[src/rtl/systolic_skew_feeder_if.sv]
// Upstream valid/ready operand-vector stream
// feeding systolic_skew_feeder.
interface systolic_skew_feeder_if #(
  parameter int WIDTH = 16,
  parameter int LANES = 4
);
  logic                   in_valid;
  logic                   in_ready;
  logic [LANES*WIDTH-1:0] in_data;
  logic                   in_last;

  modport master (
    output in_valid,
    output in_data,
    output in_last,
    input  in_ready
  );

  modport slave (
    input  in_valid,
    input  in_data,
    input  in_last,
    output in_ready
  );
endinterface

[src/rtl/systolic_skew_feeder.sv]
// Tile buffer + diagonal skew feeder for the FP16 systolic MAC array.
// Define SKEW_FEEDER_FTZ_EN to flush subnormals to signed zero at write.
module systolic_skew_feeder #(
  parameter int WIDTH      = 16,
  parameter int EXP_BITS   = 5,
  parameter int FRAC_BITS  = 10,
  parameter int LANES      = 4,
  parameter int DEPTH      = 8,
  parameter int DONE_DELAY = 4
) (
  input  logic                   clk,
  input  logic                   reset,
  systolic_skew_feeder_if.slave  up,
  output logic                   primed,
  input  logic                   start,
  output logic                   busy,
  output logic                   truncated,
  output logic [LANES*WIDTH-1:0] lane_out,
  output logic                   done
);

  localparam int CW      = $clog2(DEPTH + 1);
  localparam int PW      = $clog2(DEPTH);
  localparam int FLUSH_N = LANES - 1 + DONE_DELAY;
  localparam int FW      = $clog2(FLUSH_N + 1);

`ifdef SKEW_FEEDER_FTZ_EN
  localparam bit FTZ_EN = 1'b1;
`else
  localparam bit FTZ_EN = 1'b0;
`endif

  typedef enum logic [2:0] {
    S_IDLE,
    S_FILL,
    S_PRIMED,
    S_STREAM,
    S_FLUSH
  } state_e;

  state_e                 state_q, state_d;
  logic [CW-1:0]          count_q, count_d;
  logic [PW-1:0]          wr_q, wr_d;
  logic [PW-1:0]          rd_q, rd_d;
  logic [FW-1:0]          fc_q, fc_d;
  logic                   trunc_q, trunc_d;
  logic                   done_q, done_d;
  logic [LANES*WIDTH-1:0] head_q, head_d;
  logic [LANES*WIDTH-1:0] mem_q [DEPTH];
  logic [LANES*WIDTH-1:0] wdata;
  logic                   rdy, accept, push, pop;

  function automatic logic [WIDTH-1:0] ftz(
    input logic [WIDTH-1:0] e
  );
    logic [EXP_BITS-1:0]  ex;
    logic [FRAC_BITS-1:0] fr;
    ex = e[FRAC_BITS +: EXP_BITS];
    fr = e[FRAC_BITS-1:0];
    if (FTZ_EN && ex == '0 && fr != '0)
      return {e[WIDTH-1], {(WIDTH-1){1'b0}}};
    return e;
  endfunction

  always_comb begin
    wdata = '0;
    for (int i = 0; i < LANES; i++)
      wdata[i*WIDTH +: WIDTH] = ftz(up.in_data[i*WIDTH +: WIDTH]);
  end

  assign rdy = (state_q == S_IDLE) ||
               (state_q == S_FILL && count_q < CW'(DEPTH));
  assign accept = up.in_valid && rdy;

  // Held low during reset; IDLE is already decoded then.
  assign up.in_ready = rdy && !reset;
  assign primed      = (state_q == S_PRIMED);
  assign busy        = (state_q == S_STREAM) ||
                       (state_q == S_FLUSH);
  assign truncated   = trunc_q;
  assign done        = done_q;

  always_comb begin
    state_d = state_q;
    count_d = count_q;
    wr_d    = wr_q;
    rd_d    = rd_q;
    fc_d    = fc_q;
    trunc_d = trunc_q;
    done_d  = 1'b0;
    push    = 1'b0;
    pop     = 1'b0;
    unique case (state_q)
      S_IDLE: begin
        if (accept) begin
          push    = 1'b1;
          trunc_d = 1'b0;
          state_d = up.in_last ? S_PRIMED : S_FILL;
        end
      end
      S_FILL: begin
        if (accept) begin
          push = 1'b1;
          if (up.in_last) begin
            state_d = S_PRIMED;
          end else if (count_q == CW'(DEPTH - 1)) begin
            state_d = S_PRIMED;
            trunc_d = 1'b1;
          end
        end
      end
      S_PRIMED: begin
        if (start) state_d = S_STREAM;
      end
      S_STREAM: begin
        pop = 1'b1;
        if (count_q == CW'(1)) begin
          state_d = S_FLUSH;
          fc_d    = '0;
        end
      end
      S_FLUSH: begin
        fc_d = fc_q + 1'b1;
        if (fc_q == FW'(FLUSH_N - 1)) done_d = 1'b1;
        if (fc_q == FW'(FLUSH_N)) begin
          state_d = S_IDLE;
          wr_d    = '0;
          rd_d    = '0;
        end
      end
      default: state_d = S_IDLE;
    endcase
    if (push) begin
      count_d = count_q + 1'b1;
      wr_d    = (wr_q == PW'(DEPTH - 1)) ? '0 : wr_q + 1'b1;
    end
    if (pop) begin
      count_d = count_q - 1'b1;
      rd_d    = (rd_q == PW'(DEPTH - 1)) ? '0 : rd_q + 1'b1;
    end
  end

  // Zero enters the chain heads whenever no tile data is being popped.
  assign head_d = pop ? mem_q[rd_q] : '0;

  always_ff @(posedge clk) begin
    if (reset) begin
      state_q <= S_IDLE;
      count_q <= '0;
      wr_q    <= '0;
      rd_q    <= '0;
      fc_q    <= '0;
      trunc_q <= 1'b0;
      done_q  <= 1'b0;
      head_q  <= '0;
    end else begin
      state_q <= state_d;
      count_q <= count_d;
      wr_q    <= wr_d;
      rd_q    <= rd_d;
      fc_q    <= fc_d;
      trunc_q <= trunc_d;
      done_q  <= done_d;
      head_q  <= head_d;
    end
  end

  always_ff @(posedge clk) begin
    if (push) mem_q[wr_q] <= wdata;
  end

  for (genvar i = 0; i < LANES; i++) begin : g_lane
    if (i == 0) begin : g_head
      assign lane_out[0 +: WIDTH] = head_q[0 +: WIDTH];
    end else begin : g_chain
      logic [WIDTH-1:0] chain_q [i];
      always_ff @(posedge clk) begin
        if (reset) begin
          for (int k = 0; k < i; k++) chain_q[k] <= '0;
        end else begin
          chain_q[0] <= head_q[i*WIDTH +: WIDTH];
          for (int k = 1; k < i; k++) chain_q[k] <= chain_q[k-1];
        end
      end
      assign lane_out[i*WIDTH +: WIDTH] = chain_q[i-1];
    end
  end

endmodule

[src/flat_wrapper.sv]
// flat-port wrapper written by rule: the top's interface ports become plain ports
module systolic_skew_feeder_flat 
#(
  parameter int WIDTH      = 16,
  parameter int EXP_BITS   = 5,
  parameter int FRAC_BITS  = 10,
  parameter int LANES      = 4,
  parameter int DEPTH      = 8,
  parameter int DONE_DELAY = 4
)
  (clk, reset, primed, start, busy, truncated, lane_out, done, up_in_valid, up_in_data, up_in_last, up_in_ready);
  systolic_skew_feeder_if #(.WIDTH(WIDTH), .LANES(LANES)) up_i ();
  input  logic clk;
  input  logic reset;
  output logic primed;
  input  logic start;
  output logic busy;
  output logic truncated;
  output logic [LANES*WIDTH-1:0] lane_out;
  output logic done;
  input wire logic [$bits(up_i.in_valid)-1:0] up_in_valid;
  input wire logic [$bits(up_i.in_data)-1:0] up_in_data;
  input wire logic [$bits(up_i.in_last)-1:0] up_in_last;
  output wire logic [$bits(up_i.in_ready)-1:0] up_in_ready;
  assign up_i.in_valid = up_in_valid;
  assign up_i.in_data = up_in_data;
  assign up_i.in_last = up_in_last;
  assign up_in_ready = up_i.in_ready;
  systolic_skew_feeder #(.WIDTH(WIDTH), .EXP_BITS(EXP_BITS), .FRAC_BITS(FRAC_BITS), .LANES(LANES), .DEPTH(DEPTH), .DONE_DELAY(DONE_DELAY)) u_core (.clk(clk), .reset(reset), .up(up_i), .primed(primed), .start(start), .busy(busy), .truncated(truncated), .lane_out(lane_out), .done(done));
endmodule
[config.mk]
export PLATFORM = ihp-sg13g2
export DESIGN_NAME = systolic_skew_feeder_flat
export DESIGN_NICKNAME = d
export VERILOG_FILES = /design/src/rtl/systolic_skew_feeder_if.sv /design/src/rtl/systolic_skew_feeder.sv /design/src/flat_wrapper.sv
export SDC_FILE = /design/constraint.sdc
export NUM_CORES = 1
export LEC_CHECK = 0
export ABC_CLOCK_PERIOD_IN_PS = 2400
export BUFFER_PORTS_ARGS = -buffer_cell sg13g2_buf_1
export CAP_MARGIN = 20
export CORE_ASPECT_RATIO = 1.5
export CORE_UTILIZATION = 52
export DETAILED_ROUTE_END_ITERATION = 12
export GPL_TIMING_DRIVEN = 0
export PLACE_DENSITY = 0.8
export SLEW_MARGIN = 10
export SYNTH_ARGS = -nofsm -noshare
export SYNTH_HDL_FRONTEND = slang
export SYNTH_SLANG_ARGS = --single-unit
[constraint.sdc]
create_clock -name clk -period 2.4 [get_ports clk]
set_input_delay 0.12 -clock clk [delete_from_list [all_inputs] [get_ports clk]]
set_output_delay 0.12 -clock clk [all_outputs]
set_load 0.02 [all_outputs]
==> results.cfg <==
[detailed_routing]
drt_iter0_markers = 1000
first_pass_iters = 5
drc = 0
dr_total_vias = 17500
vias_per_cell = 5.90
wire_per_inst_um = 35.1
wirelength_um = 104000
postRouteAntennaNets = 0

[min_path]
min_to = u_core.mem_q[5][39]
hp-class = in2reg
hold_depth = 2
worstHoldStart = up_in_data[39]

[timing]
timing.final.max_slew_violations = 0
rsz0062_at_grt = false
setup_viol = 0
finalCritPeriodShare_pct = 95.0
drv_fanout = 1
fin_hold_ws_ns = 0.0764
worst_slew_pin_slew_ns = 0.592
period_needed_ns = 2.28
skew_ns = 0.0102
finalHoldViolCount = 0
maxSlewHeadroom_pct = 76.4
max_freq_ghz = 0.439

[place]
dp.cells = 2861
io_buffers = 72
dpl_cell_area_sq_um = 60900
dp_hpwl_um = 79300
gp_congestion = 0.470

[global_routing]
grt_pass1_vias = 18500
antenna_found_initial = 0
grt_first_pass_wirelength_um = 153000
grt_remaining_overflow = 0
gr-usage-all-layers_pct = 10.5
grt_max_degree = 17

[floorplan]
die_area_sq_um = 129000
tap_cells = 0
io_pins = 138
die_x_um = 299
start_util_pct = 52.6
die_y_um = 432
coreArea_sq_um = 104000
core.rowCount = 104

[synthesis]
synthFlopType = dfrbpq_1
ys_types = 33
netlist_area_sq_um = 54500
syn_avg_cell_area_sq_um = 27.6
synth_top_cell_area_share_pct = 62.0
yosys.cell_count.top_type = dfrbpq_1
yosys.area.top_type = dfrbpq_1
ys_top_cells_by_count = dfrbpq_1 (690), mux2_1 (512), buf_1 (170)
yosysWarnings = 2
synth_area_leaders = dfrbpq_1 (62%), mux2_1 (17%), mux4_1 (8.9%)
ys_seq_area_share_pct = 62.0
synth_seq_cells = 690
synthCells = 1979

[clock_tree]
ctsResizeCount = 7
cts_setup_buffers = 0
cts_root_buffer = buf_16
clkSinkCount = 690
clk_pin_slew_worst_paths_ns = 0.03
cts_buffers = 104
tritoncts = done
clock_latency_ns = 0.34
htree_num_levels = 4
cts_buffer_depth = 3
hold_buffers = 0

[layout]
instances_no_fill = 2975
diodes = 0
area_growth_pct = 21.3
drive_gt1_share_pct = 7.23
design_area_sq_um = 66200
layout.nets = 3036

[critical_path]
rr_worst_depth = 11
worstReg2RegStart = u_core.state_q[2]
cp-end-kind = flip-flop
cp_top_family = buffers and inverters
crit_type = reg2reg
start_kind = flip-flop
cp_max_fo = 8
worstSetupStartpoint = u_core.state_q[2]
max_stage_delay_ns = 0.39
crit_top_cell = buf_1
arrival_ns = 2.49
worstPathCellList = buf_16 > buf_1 > nor2_2 > and3_2 > buf_8 > nand4_1 > buf_2 > buf_1 > buf_4 > buf_1 > mux2_1
reg2reg_slack_ns = 0.12
cp.required_ns = 2.61
reg2reg_to = u_core.mem_q[7][42]
critPathSlowestCell = buf_1
worst-path-buf-inv = 7

[job]
max_cap_viol_count = 0

[outcome]
failed_checks = max-fanout violations
outcome = complete, but fails checks

[power]
peakVddDrop_uv = 10200
p_leak_uw = 2.86
power_per_cell_area_nw_per_um2 = 475
total_power_uw = 31400
[cell usage in the layout (no fill, tap or decap), types with 2 or more instances in the layout]
master,instances
dfrbpq_1,690
tiehi,690
mux2_1,512
buf_1,349
buf_16,128
mux4_1,128
nor2b_1,100
a21oi_1,77
nand2_1,74
nand2b_1,64
buf_2,34
buf_8,34
nor2_1,15
buf_4,14
inv_1,8
nor3_1,6
nand3_1,6
a221oi_1,6
o21ai_1,6
and2_1,5
nor2_2,4
nand3b_1,3
nor4_1,3
nand4_1,3
a22oi_1,3
xor2_1,3
and3_1,2
or2_1,2
xnor2_1,2
[cell families after synthesis]
group                  after synthesis  synth area share [%]
flip-flops                         690                  62.0
multiplexers                       640                  26.0
AND/OR/NAND/NOR                    290                  4.62
buffers and inverters              260                  5.66
AO/OA/AOI/OAI                       93                  1.62
XOR/XNOR                             5                 0.133
other                                1                0.0133
[cell type report]
class,instances,area (sq um)
sequential,690,33800
clock buffer,114,5170
timing repair buffer,193,1440
fill,4564,37600
buffer,252,3040
multi-input combinational,1028,17600
tie,690,5010
inverter,8,43.5
[sequential cells by signal, indices dropped and copies added (netlist names)]
register,count
u_core.done,1
u_core.rd_q,3
u_core.head_q,64
u_core.count_q,4
u_core.mem_q,512
u_core.fc_q,3
u_core.g_lane.g_chain.chain_q,96
u_core.state_q,3
u_core.truncated,1
u_core.wr_q,3
[layer usage]
metal	routed length [um]	part of all wire, %	GRT usage [%]	vias to the layer above
Metal1	-	-	-	8953
Metal5	2	0.0019	0	-
Metal3	41500	40	15.0	394
Metal4	3610	3.5	0.569	2
Metal2	59300	57	27.9	8199
[worst max path at each step]
stage               slack (ns)                   to  cells past startpoint
floorplan                 1.11  u_core.mem_q[1][10]                      9
global placement          0.88    u_core.head_q[45]                      7
detailed placement       -0.26  u_core.mem_q[1][39]                     12
CTS                       0.03  u_core.mem_q[1][52]                     12
global route              0.02  u_core.mem_q[7][40]                     11
finish                    0.12  u_core.mem_q[7][42]                     11
[per-stage QoR]
step	TNS [ns]	setup slack, ns	utilization (%)
floorplan	0	1.11	-
global placement	0	0.878	57.9
detailed placement	-13.83	-0.258	58.7
CTS	0	0.0278	63.7
global route	0	0.0191	63.7
finish	0	0.121	63.7
[where the power goes]
| group | total (uW) | switching (uW) | internal, uW |
|---|---|---|---|
| clock | 10300 | 3390 | 6890 |
| combinational | 2610 | 1000 | 1600 |
| sequential | 18500 | 601 | 17900 |
| total | 31400 | 5000 | 26400 |
Power figures use the tool's default switching activity.
